File: config.mk
export PLATFORM = asap7
export DESIGN_NAME = vga_capture_flat
export DESIGN_NICKNAME = d
export VERILOG_FILES = /design/src/rtl/vga_capture_if.sv /design/src/rtl/vga_capture.sv /design/src/flat_wrapper.sv
export SDC_FILE = /design/constraint.sdc
export NUM_CORES = 1
export LEC_CHECK = 0
export BUFFER_PORTS_ARGS = -buffer_cell BUFx2_ASAP7_75t_R
export CORE_ASPECT_RATIO = 0.5
export CORE_MARGIN = 1.2
export CORE_UTILIZATION = 60
export CORNER = TC
export CTS_CLUSTER_DIAMETER = 25
export CTS_CLUSTER_SIZE = 24
export DETAILED_ROUTE_END_ITERATION = 6
export GPL_TIMING_DRIVEN = 1
export PLACE_DENSITY = 0.81
export SLEW_MARGIN = 20
export SYNTH_ARGS = -nofsm -noshare
export SYNTH_HDL_FRONTEND = slang
export SYNTH_SLANG_ARGS = --single-unit
File: constraint.sdc
# times in ps, capacitances in fF
create_clock -name clk -period 530 [get_ports clk]
set_clock_uncertainty 15 [all_clocks]
set_input_delay 53 -clock clk [delete_from_list [all_inputs] [get_ports clk]]
set_output_delay 53 -clock clk [all_outputs]
set_load 10 [all_outputs]
File: src/rtl/vga_capture_if.sv
// Greyscale VGA sink link: sampled video/sync inputs, framebuffer write
// port and frame status flags.
interface vga_capture_if #(
  parameter int DATA_W = 8,
  parameter int ADDR_W = 19
);
  logic              pix_en;
  logic              hsync;
  logic              vsync;
  logic              blank_b;
  logic [DATA_W-1:0] video_data;
  logic              wr_en;
  logic [ADDR_W-1:0] wr_addr;
  logic [DATA_W-1:0] wr_data;
  logic              frame_done;
  logic              locked;
  logic              err;

  modport master (
    output pix_en,
    output hsync,
    output vsync,
    output blank_b,
    output video_data,
    input  wr_en,
    input  wr_addr,
    input  wr_data,
    input  frame_done,
    input  locked,
    input  err
  );

  modport slave (
    input  pix_en,
    input  hsync,
    input  vsync,
    input  blank_b,
    input  video_data,
    output wr_en,
    output wr_addr,
    output wr_data,
    output frame_done,
    output locked,
    output err
  );
endinterface

File: src/rtl/vga_capture.sv
// Greyscale VGA capture: rebuilds pixel coordinates from sync/blank,
// writes active pixels to a framebuffer and tracks timing lock.
module vga_capture #(
  parameter int H_ACTIVE    = 640,
  parameter int V_ACTIVE    = 480,
  parameter int DATA_W      = 8,
  parameter int ADDR_W      = 19,
  parameter int LOCK_FRAMES = 2
) (
  input  logic          clk,
  input  logic          reset,
  vga_capture_if.slave  vif
);

  localparam int XW = $clog2(H_ACTIVE + 2) + 1;
  localparam int YW = $clog2(V_ACTIVE + 2) + 1;
  localparam int GW = $clog2(LOCK_FRAMES + 1);

  localparam logic [XW-1:0]     X_END     = XW'(H_ACTIVE);
  localparam logic [YW-1:0]     Y_END     = YW'(V_ACTIVE);
  localparam logic [ADDR_W-1:0] LINE_STEP = ADDR_W'(H_ACTIVE);
  localparam logic [GW-1:0]     G_LOCK    = GW'(LOCK_FRAMES);

  typedef enum logic [1:0] {
    IDLE,
    VSYNC,
    CAPTURE
  } state_t;

  state_t state;

  logic              s_vld;
  logic              s_vsync;
  logic              p_vsync;
  logic              s_blank;
  logic              p_blank;
  logic [DATA_W-1:0] s_data;

  logic [XW-1:0]     x;
  logic [YW-1:0]     y;
  logic [ADDR_W-1:0] addr;
  logic [ADDR_W-1:0] base;
  logic              bad;
  logic [GW-1:0]     gcnt;

  logic              wr_en;
  logic [ADDR_W-1:0] wr_addr;
  logic [DATA_W-1:0] wr_data;
  logic              frame_done;
  logic              locked;
  logic              err;

  logic              vfall;
  logic              vrise;
  logic              bfall;
  logic              eol;
  logic              line_bad;
  logic              frame_bad;
  logic              in_range;
  logic [XW-1:0]     x_inc;
  logic [YW-1:0]     y_inc;
  logic [YW-1:0]     y_nxt;
  logic [ADDR_W-1:0] base_nxt;
  logic [GW-1:0]     g_inc;

  // Current and previous sample; edges are seen on the sample that changes.
  always_ff @(posedge clk) begin
    if (!reset) begin
      s_vld   <= 1'b0;
      s_vsync <= 1'b0;
      p_vsync <= 1'b0;
      s_blank <= 1'b0;
      p_blank <= 1'b0;
      s_data  <= '0;
    end else begin
      s_vld <= vif.pix_en;
      if (vif.pix_en) begin
        p_vsync <= s_vsync;
        s_vsync <= vif.vsync;
        p_blank <= s_blank;
        s_blank <= vif.blank_b;
        s_data  <= vif.video_data;
      end
    end
  end

  always_comb begin
    vfall     = p_vsync & ~s_vsync;
    vrise     = ~p_vsync & s_vsync;
    bfall     = p_blank & ~s_blank;
    eol       = bfall && (x != '0);
    line_bad  = eol && (x != X_END);
    x_inc     = (x == '1) ? x : x + 1'b1;
    y_inc     = (y == '1) ? y : y + 1'b1;
    y_nxt     = eol ? y_inc : y;
    base_nxt  = base + LINE_STEP;
    frame_bad = (y_nxt != Y_END) || bad || line_bad;
    g_inc     = (gcnt >= G_LOCK) ? gcnt : gcnt + 1'b1;
    in_range  = (x < X_END) && (y < Y_END);
  end

  always_ff @(posedge clk) begin
    if (!reset) begin
      state      <= IDLE;
      x          <= '0;
      y          <= '0;
      addr       <= '0;
      base       <= '0;
      bad        <= 1'b0;
      gcnt       <= '0;
      wr_en      <= 1'b0;
      wr_addr    <= '0;
      wr_data    <= '0;
      frame_done <= 1'b0;
      locked     <= 1'b0;
      err        <= 1'b0;
    end else begin
      wr_en      <= 1'b0;
      frame_done <= 1'b0;
      err        <= 1'b0;
      if (s_vld) begin
        unique case (state)
          IDLE: begin
            if (vfall) state <= VSYNC;
          end
          VSYNC: begin
            x    <= '0;
            y    <= '0;
            addr <= '0;
            base <= '0;
            bad  <= 1'b0;
            if (vrise) state <= CAPTURE;
          end
          CAPTURE: begin
            if (s_blank) begin
              if (in_range) begin
                wr_en   <= 1'b1;
                wr_addr <= addr;
                wr_data <= s_data;
              end
              x    <= x_inc;
              addr <= addr + 1'b1;
            end else if (eol) begin
              x    <= '0;
              y    <= y_inc;
              base <= base_nxt;
              addr <= base_nxt;
              if (line_bad) begin
                bad <= 1'b1;
                err <= 1'b1;
              end
            end
            // Line check above folds into frame_bad, so one err pulse max.
            if (vfall) begin
              frame_done <= 1'b1;
              state      <= VSYNC;
              if (frame_bad) begin
                err    <= 1'b1;
                gcnt   <= '0;
                locked <= 1'b0;
              end else begin
                gcnt   <= g_inc;
                locked <= (g_inc >= G_LOCK);
              end
            end
          end
          default: state <= IDLE;
        endcase
      end
    end
  end

  assign vif.wr_en      = wr_en;
  assign vif.wr_addr    = wr_addr;
  assign vif.wr_data    = wr_data;
  assign vif.frame_done = frame_done;
  assign vif.locked     = locked;
  assign vif.err        = err;

endmodule

File: src/flat_wrapper.sv
// flat-port wrapper written by rule: the top's interface ports become plain ports
module vga_capture_flat 
#(
  parameter int H_ACTIVE    = 640,
  parameter int V_ACTIVE    = 480,
  parameter int DATA_W      = 8,
  parameter int ADDR_W      = 19,
  parameter int LOCK_FRAMES = 2
)
  (clk, reset, vif_pix_en, vif_hsync, vif_vsync, vif_blank_b, vif_video_data, vif_wr_en, vif_wr_addr, vif_wr_data, vif_frame_done, vif_locked, vif_err);
  vga_capture_if #(.DATA_W(DATA_W), .ADDR_W(ADDR_W)) vif_i ();
  input  logic clk;
  input  logic reset;
  input wire logic [$bits(vif_i.pix_en)-1:0] vif_pix_en;
  input wire logic [$bits(vif_i.hsync)-1:0] vif_hsync;
  input wire logic [$bits(vif_i.vsync)-1:0] vif_vsync;
  input wire logic [$bits(vif_i.blank_b)-1:0] vif_blank_b;
  input wire logic [$bits(vif_i.video_data)-1:0] vif_video_data;
  output wire logic [$bits(vif_i.wr_en)-1:0] vif_wr_en;
  output wire logic [$bits(vif_i.wr_addr)-1:0] vif_wr_addr;
  output wire logic [$bits(vif_i.wr_data)-1:0] vif_wr_data;
  output wire logic [$bits(vif_i.frame_done)-1:0] vif_frame_done;
  output wire logic [$bits(vif_i.locked)-1:0] vif_locked;
  output wire logic [$bits(vif_i.err)-1:0] vif_err;
  assign vif_i.pix_en = vif_pix_en;
  assign vif_i.hsync = vif_hsync;
  assign vif_i.vsync = vif_vsync;
  assign vif_i.blank_b = vif_blank_b;
  assign vif_i.video_data = vif_video_data;
  assign vif_wr_en = vif_i.wr_en;
  assign vif_wr_addr = vif_i.wr_addr;
  assign vif_wr_data = vif_i.wr_data;
  assign vif_frame_done = vif_i.frame_done;
  assign vif_locked = vif_i.locked;
  assign vif_err = vif_i.err;
  vga_capture #(.H_ACTIVE(H_ACTIVE), .V_ACTIVE(V_ACTIVE), .DATA_W(DATA_W), .ADDR_W(ADDR_W), .LOCK_FRAMES(LOCK_FRAMES)) u_core (.clk(clk), .reset(reset), .vif(vif_i));
endmodule
==> results.toml, run 1 <==
[sta]
fin_crit_sh_pct = 79.3
setup_ws_ps = 110
slew_headroom_pct = 39.3
rsz0062_at_grt = "no"
worst_pin_slew_ps = 194
finalCriticalPeriod_ps = 420
fmax_mhz = 2380
finalHoldViolations = 0
slew_viol_final = 0
fin_tns_setup_ps = 0
setup_viol = 0

[pwr]
p_leak_uw = 0.0823
peakVddDrop_mv = 1.82
powerDensity_nw_per_um2 = 4760

[floorplanning]
die_h_um = 10.4
core.rowCount = 29
die_w_um = 18.5
core_um2 = 125
die-area_um2 = 193
num_io_pins = 45
start_util_pct = 62.0

[synthesis]
netlist_area_um2 = 77.6
yosysTopAreaCellShare_pct = 37.6
yosysWarningCount = 1
synth_area_leaders = "DFFHQNx1 (38%), OA211x2 (8.9%), AO21x1 (8.1%)"
synth_seq_cells = 100
ys.flop_type = "DFFHQNx1"
seq_area_frac_synth_pct = 37.6
avgSynthCellArea_um2 = 0.121
yosysTopAreaCell = "DFFHQNx1"
syn_nets = 657
async_reset_ff_share_pct = 0
synthDistinctLibCells = 28
synthCells = 643

[global_route]
grt_pass1_wl_um = 2350
grt_use_total_pct = 9.06
grt_pass1_vias = 5113
gr-total-overflow = 0
grt_max_degree = 45

[min_path]
min_from = "vif_video_data[5]"
hold_class = "in -> reg"
hold_end = "u_core.s_data[5]"
hold_depth = 4

[clock_network]
cts_buffers = 9
clk_latency_ps = 69
hold_buffers = 0
cts_setup_buffers = 0
h-tree-depth = 3
clk_pin_slew_worst_paths_ps = 33
clk_path_buf_depth = 2
clock-sinks = 100
cts_tree = "built"
root_buffer = "BUFx4"
ctsResizeCount = 0

[place]
portBuffers = 43
hpwl_um = 976
post-place-ws_ps = 120
gp_congestion = 0.552

[route]
via_per_inst = 7.90
ant_nets = 0
wl_um = 1440
vias = 5744
wire_per_inst_um = 1.98
drtIter0Drc = 213
drt_first_pass_iters = 4
drc = 0

[final_layout]
layout_common_cells = "INVx1 (100), DFFHQNx1 (100), AO21x1 (72)"
drive_gt1_share_pct = 30.9
nets = 678
antennaDiodeCount = 0
syn2layout_area_growth_pct = 6.63

[worst_setup_path]
rr_endpoint = "u_core.vif.wr_data[3]"
worstSetupEndpointType = "flop"
arrival_ps = 461
regToRegStartpoint = "u_core.state[1]"
cp-start-kind = "flop"
crit_required_ps = 570
regToRegSetupSlack_ps = 110
crit_fanout = 27
critPathKind = "reg -> reg"
rr_worst_depth = 5

[run]
cap_violations = 0

[run_status]
outcome = "complete, no violations"
cell families (layout without fill, tap and decap cells):
logic type | after synthesis | in the layout | share of synthesized area, %
compound gates | 204 | 204 | 27.7
simple gates | 184 | 184 | 22.1
buf+inv | 140 | 166 | 9.42
flops | 100 | 100 | 37.6
xor+xnor | 15 | 15 | 3.12
power breakdown:
| group | internal [uW] | switching [uW] | total (uW) |
|---|---|---|---|
| logic | 8.84 | 15.0 | 23.9 |
| registers | 224 | 1.85 | 226 |
| clock network | 58.6 | 85.3 | 144 |
state kept, by name, summed over array words and instances, names as in the netlist, 2 cells and up:
signal,count
u_core.x,11
u_core.gcnt,2
u_core.base,12
u_core.vif.wr_data,8
u_core.addr,19
u_core.y,10
u_core.vif.wr_addr,19
u_core.state,2
u_core.s_data,8
metrics by stage:
step / hold WS (ps) / total power (uW) / instances / instance area, um2 / util, %
2_1_floorplan: 42.4 / 257 / 643 / 77.6 / -
6_report: 14.2 / 394 / 727 / 82.7 / 66.1
5_1_grt: 11.0 / 403 / 727 / 82.7 / 66.1
4_1_cts: 13.1 / 395 / 727 / 82.7 / 66.1
3_5_place_dp: 46.1 / 260 / 711 / 80.1 / 64.0
3_3_place_gp: 45.3 / 260 / 711 / 80.1 / 64.0
worst max-delay path: stages, from the launching register on:
cell and delay (ps):
DFFHQNx1 78, INVx1 31, AND3x1 46, AND2x2 64, NAND2x1 108, OA211x2 55
worst max path at each step:
stage	from	end	slack, ps	cells past startpoint
global route	u_core.state[1]	u_core.vif.wr_addr[5]	96	5
global placement	u_core.state[1]	u_core.vif.wr_data[5]	118	5
CTS	u_core.state[1]	u_core.vif.wr_data[3]	118	5
floorplan	u_core.addr[1]	u_core.addr[18]	143	8
finish	u_core.state[1]	u_core.vif.wr_data[3]	110	5
detailed placement	u_core.state[1]	u_core.vif.wr_data[3]	120	5
metal layers:
metal / track usage [%] / vias to the layer above / routed length [um]
M7: 0 / - / 0
M6: 0 / 0 / 0
M5: 1.65 / 0 / 23
M4: 2.32 / 33 / 147
M3: 17.0 / 337 / 673
M2: 23.1 / 3114 / 595
M1: - / 2260 / -
Yosys cell counts, types with 14 or more instances:
| master | number |
|---|---|
| AO21x1 | 72 |
| XNOR2x2 | 14 |
| DFFHQNx1 | 100 |
| AND2x2 | 29 |
| NAND2x1 | 33 |
| NOR2x1 | 26 |
| OR3x1 | 28 |
| OA21x2 | 34 |
| AND3x1 | 27 |
| BUFx2 | 39 |
| INVx1 | 100 |
| OA211x2 | 59 |
final cells by class:
cell class	count	area, um2
Fill cell	678	42.4
Multi-Input combinational cell	403	41.1
Sequential cell	100	29.2
Inverter	100	4.37
Timing Repair Buffer	50	3.75
Tap cell	58	1.69
Clock buffer	11	1.43
Clock inverter	5	1.21
No activity file was read; power rests on OpenSTA's default activity.
==> run 2: changes to the inputs <==
==> constraint.sdc (replaced) <==
# times in ps, capacitances in fF
create_clock -name clk -period 413 [get_ports clk]
set_clock_uncertainty 15 [all_clocks]
set_input_delay 41.3 -clock clk [delete_from_list [all_inputs] [get_ports clk]]
set_output_delay 41.3 -clock clk [all_outputs]
set_load 10 [all_outputs]
==> results.toml, run 2 (same netlist as run 1, synthesis figures left out) <==
[worst_setup_path]
worstSetupEndpointType = "flop"
crit_fanout = 4
cpMostUsedCell = "OR5x1"
cp-start-kind = "flop"
crit_family = "simple AND/OR/NAND/NOR gates"
rr_endpoint = "u_core.addr[18]"
regToRegStartpoint = "u_core.addr[4]"
path_buf_inv = 0
crit_required_ps = 463
cp-startpoint = "u_core.addr[4]"
rr_worst_depth = 7
cp_slowest_stage_delay_ps = 68
cp_slowest_cell = "DFFHQNx1"
worstSetupPathDepth = 7
critPathKind = "reg -> reg"
path_cells = "OR3x1 > OR5x1 > OR5x1 > OR4x1 > XNOR2x1 > OA21x2 > AO32x1"
arrival_ps = 427
regToRegSetupSlack_ps = 36

[global_route]
gr-total-overflow = 0
grt_pass1_vias = 5100
grt_max_degree = 39
grt_pass1_wl_um = 2360
grt_use_total_pct = 9.08

[place]
portBuffers = 43
dp_cells = 726
gp_congestion = 0.555
hpwl_um = 994

[route]
ant_nets = 0
drtIter0Drc = 187
wl_um = 1450
vias = 5817
drt_first_pass_iters = 4
drc = 0
via_per_inst = 7.80
wire_per_inst_um = 1.94

[floorplanning]
die-area_um2 = 193
core.rowCount = 29
die_w_um = 18.5
die_h_um = 10.4
num_io_pins = 45
core_um2 = 125
start_util_pct = 62.0

[sta]
fin_tns_setup_ps = 0
setup_viol = 0
slew_viol_final = 0
slew_headroom_pct = 38.7
rsz0062_at_grt = "no"
finalCriticalPeriod_ps = 377
fmax_mhz = 2650
worst_pin_slew_ps = 196
finalHoldViolations = 0
fin_crit_sh_pct = 91.3

[final_layout]
antennaDiodeCount = 0
drive_gt1_share_pct = 32.8
syn2layout_area_growth_pct = 7.84
nets = 698
largestRegisters = "u_core.addr x19, u_core.vif.wr_addr x19, u_core.base x12"
instances_no_fill = 746
layout_common_cells = "INVx1 (100), DFFHQNx1 (100), AO21x1 (72)"
fin_util_pct = 66.8

[clock_network]
cts_tree = "built"
cts_buffers = 9
hold_buffers = 1
cts_setup_buffers = 0
clock-sinks = 100
clk_path_buf_depth = 2
root_buffer = "BUFx4"
clk_pin_slew_worst_paths_ps = 33
clk_latency_ps = 68
ctsResizeCount = 0
h-tree-depth = 3

[run_status]
outcome = "complete, no violations"

[min_path]
hold_end = "u_core.s_data[7]"
hold_class = "in -> reg"
min_from = "vif_video_data[7]"
hold_depth = 4

[pwr]
powerDensity_nw_per_um2 = 5760
peakVddDrop_mv = 3.14
p_leak_uw = 0.0853

[run]
cap_violations = 0
-- run 2: cell type report --
cell class	instances	area, um2
fillers	674	41.5
multi-input cells	403	41.1
flip-flops and latches	100	29.2
repair buffers	70	5.48
inverters	100	4.37
well taps	58	1.69
clock buffers	9	0.919
clock inverters	6	0.919
-- run 2: worst register-to-register path, delay by kind of cell (launching register included) --
family	cells	stage delay, ps
simple gates	4	214
flops	1	68
xor+xnor	1	24
compound gates	2	53
-- run 2: metrics by stage --
step                      instance area (um2)  setup WS, ps  total power, uW  hold slack (ps)
final                                    83.6          35.9              482             3.42
after global routing                     83.6          25.5              493            0.157
after CTS                                83.4          38.4              483             1.56
after detailed placement                 81.4          42.8              334             46.7
after global placement                   81.4          44.8              334             45.3
after floorplan                          77.6          26.2              330             42.4
-- run 2: how the worst max path moves through the flow --
stage                            to  slack (ps)
finish              u_core.addr[18]          36
global route           u_core.x[10]          26
CTS                 u_core.addr[18]          38
detailed placement      u_core.x[9]          43
global placement        u_core.x[9]          45
floorplan           u_core.addr[18]          26
-- run 2: report_power, final --
part | switching (uW) | internal [uW]
logic | 19.2 | 12.2
registers | 2.78 | 288
clock network | 109 | 50.7
total | 131 | 351
-- run 2: per-layer routing --
layer | wire [um] | vias up | share of wire (%) | track usage (%)
M5 | 22 | 0 | 1.5 | 1.60
M1 | - | 2299 | - | -
M7 | 0 | - | 0 | 0
M2 | 615 | 3153 | 42 | 22.7
M4 | 140 | 30 | 9.7 | 2.80
M3 | 668 | 335 | 46 | 17.0
M6 | 0 | 0 | 0 | 0
==> run 3: changes to the inputs <==
--- a/config.mk
+++ b/config.mk
@@ -5,17 +5,17 @@
 export SDC_FILE = /design/constraint.sdc
 export NUM_CORES = 1
 export LEC_CHECK = 0
+export ABC_AREA = 1
 export BUFFER_PORTS_ARGS = -buffer_cell BUFx2_ASAP7_75t_R
-export CORE_ASPECT_RATIO = 0.5
+export CORE_ASPECT_RATIO = 1.75
 export CORE_MARGIN = 1.2
-export CORE_UTILIZATION = 60
+export CORE_UTILIZATION = 61
 export CORNER = TC
 export CTS_CLUSTER_DIAMETER = 25
 export CTS_CLUSTER_SIZE = 24
 export DETAILED_ROUTE_END_ITERATION = 6
 export GPL_TIMING_DRIVEN = 1
-export PLACE_DENSITY = 0.81
-export SLEW_MARGIN = 20
+export PLACE_DENSITY = 0.82
 export SYNTH_ARGS = -nofsm -noshare
 export SYNTH_HDL_FRONTEND = slang
 export SYNTH_SLANG_ARGS = --single-unit
==> results.toml, run 3 <==
[pwr]
peakVddDrop_mv = 2.05
clkPwrFrac_pct = 33.7
power_frac_comb_pct = 7.7
p_switching_uw = 132
switching_share_pct = 26.7
powerDensity_nw_per_um2 = 5430
power.internal_uw = 364
p_leak_uw = 0.0868
p_seq_share_pct = 58.6

[worst_setup_path]
worstSetupEndpointType = "flop"
crit_required_ps = 454
cp-start-kind = "flop"
crit_fanout = 12
critPathKind = "reg -> reg"
arrival_ps = 410

[clock_network]
h-tree-depth = 3
clock-sinks = 100
cts_tree = "built"
root_buffer = "BUFx4"
clk_path_buf_depth = 2
clk_latency_ps = 68
clk_pin_slew_worst_paths_ps = 32
cts_buffers = 9

[route]
wl_m4_um = 82
drc = 0
ant_nets = 0
drt_first_pass_iters = 4
vias = 5596
wl_m2_um = 478
wl_um = 1460
via_per_inst = 6.49
drtIter0Drc = 84
wire_per_inst_um = 1.70
routed-wl-m3_um = 875

[run_status]
outcome = "complete, no violations"

[synthesis]
netlist_area_um2 = 82.6
syn_nets = 700
seq_area_frac_synth_pct = 35.3
yosysWarningCount = 1
synth_fa_ha_area_share_pct = 0
synthCells = 686
ys.flop_type = "DFFHQNx1"
synth_seq_cells = 100
yosys.area_share.simple_pct = 28.3
synth_xor_xnor_area_share_pct = 2.14
async_reset_ff_share_pct = 0
synth_comb_area_leader = "simple AND/OR/NAND/NOR gates"
synth.most_common_cell = "INVx1"
yosysTopAreaCellShare_pct = 35.3
synthDistinctLibCells = 36
synth_common_cells = "INVx1 (114), DFFHQNx1 (100), NAND2x1 (82)"
synth-compound-area-share_pct = 24.9
yosysTopAreaCell = "DFFHQNx1"
synth_area_leaders = "DFFHQNx1 (35%), NAND2x1 (8.7%), AOI21x1 (6.9%)"
avgSynthCellArea_um2 = 0.120

[final_layout]
nets = 759
layout_common_cells = "INVx1 (114), DFFHQNx1 (100), NAND2x1 (82)"
fin_util_pct = 69.0
antennaDiodeCount = 0
multi_input_area_um2 = 45.7
syn2layout_area_growth_pct = 10.5
seq_area_um2 = 29.2
final_common_cell = "INVx1"
drive_gt1_share_pct = 30.8
largestRegisters = "u_core.addr x19, u_core.vif.wr_addr x19, u_core.base x12"
fillCellCount = 727

[floorplanning]
start_util_pct = 62.5
die_w_um = 11.2
die_h_um = 17.8
core_um2 = 132
num_io_pins = 45
core.rowCount = 56
die-area_um2 = 199

[global_route]
grt_pass1_wl_um = 2470
use_m2_pct = 16.8
grt_most_used_layer = "M3"
grt_max_degree = 56
m4_usage_pct = 1.59
grt_use_total_pct = 9.25
grt_use_m3_pct = 23.2
grt_pass1_vias = 5590
gr-total-overflow = 0

[run]
cap_violations = 0

[sta]
fin_tns_setup_ps = 0
fmax_mhz = 2710
finalCriticalPeriod_ps = 369
worst_pin_slew_ps = 120
finalHoldViolations = 0
setup_ws_ps = 44.4
setup_viol = 0
slew_viol_final = 0
slew_headroom_pct = 62.6
fin_crit_sh_pct = 89.2
rsz0062_at_grt = "no"

[place]
portBuffers = 43
post-place-ws_ps = 50.3
gp_congestion = 0.542
hpwl_um = 1090

[min_path]
hold_class = "in -> reg"
-- run 3: kinds of logic (layout without fill, tap and decap cells) --
group,count (synthesis),after routing
AOI/OAI and AO/OA,189,189
xor gates and xnor gates,11,11
buffers and inverters,149,213
DFF,100,100
and+or+nand+nor,237,237
-- run 3: metrics by stage --
step	area, um2	hold slack, ps	cells	power [uW]
2_1_floorplan	82.6	35.4	686	333
3_3_place_gp	87.7	36.9	824	337
3_5_place_dp	87.7	38.4	824	338
4_1_cts	91.3	3.69	862	498
5_1_grt	91.3	4.87	862	507
6_report	91.3	4.85	862	496
-- run 3: path summary, 6_finish.rpt --
kind / start / endpoint / slack [ps] / depth (start not counted)
worst max-delay path: u_core.state[0] / u_core.x[6] / 44 / 10
worst min-delay path: vif_pix_en / u_core.p_vsync / 5 / 3
worst max register to register: u_core.state[0] / u_core.x[6] / 44 / 10
worst min register to register: u_core.addr[5] / u_core.addr[5] / 37 / 1
-- run 3: routing by layer --
metal	part of all wire (%)	up-vias
M1	-	2320
M2	33	3038
M3	60	207
M4	5.6	31
M5	1.9	0
M6	0	0
M7	0	-
-- run 3: final cells by class --
type | count | area share [%]
clock buffers | 10 | 1.23
clock inverters | 6 | 0.942
inverters | 123 | 6.13
multi-input cells | 437 | 50.0
flip-flops and latches | 100 | 31.9
well taps | 112 | 3.58
repair buffers | 74 | 6.18
-- run 3: power by group through the flow --
stage,logic (uW),clock network (uW),registers (uW)
6_report,38.2,167,291
5_1_grt,40.0,176,291
4_1_cts,37.9,169,291
3_5_place_dp,34.3,0,304
3_3_place_gp,33.9,0,303
2_1_floorplan,29.6,0,303
-- run 3: timing repair --
action                    CTS  global route
setup buffers               0             0
hold endpoints to repair   14             0
hold buffers               22             0
resized for setup           0             0
-- run 3: critical path: stages (launching register included) --
cell,delay [ps]
DFFHQNx1,81
INVx4,17
NOR2x2,29
INVx2,20
AO21x1,35
AO21x2,31
OA21x2,30
NOR2x2,38
INVx6,19
NOR2x1,13
OA21x2,22
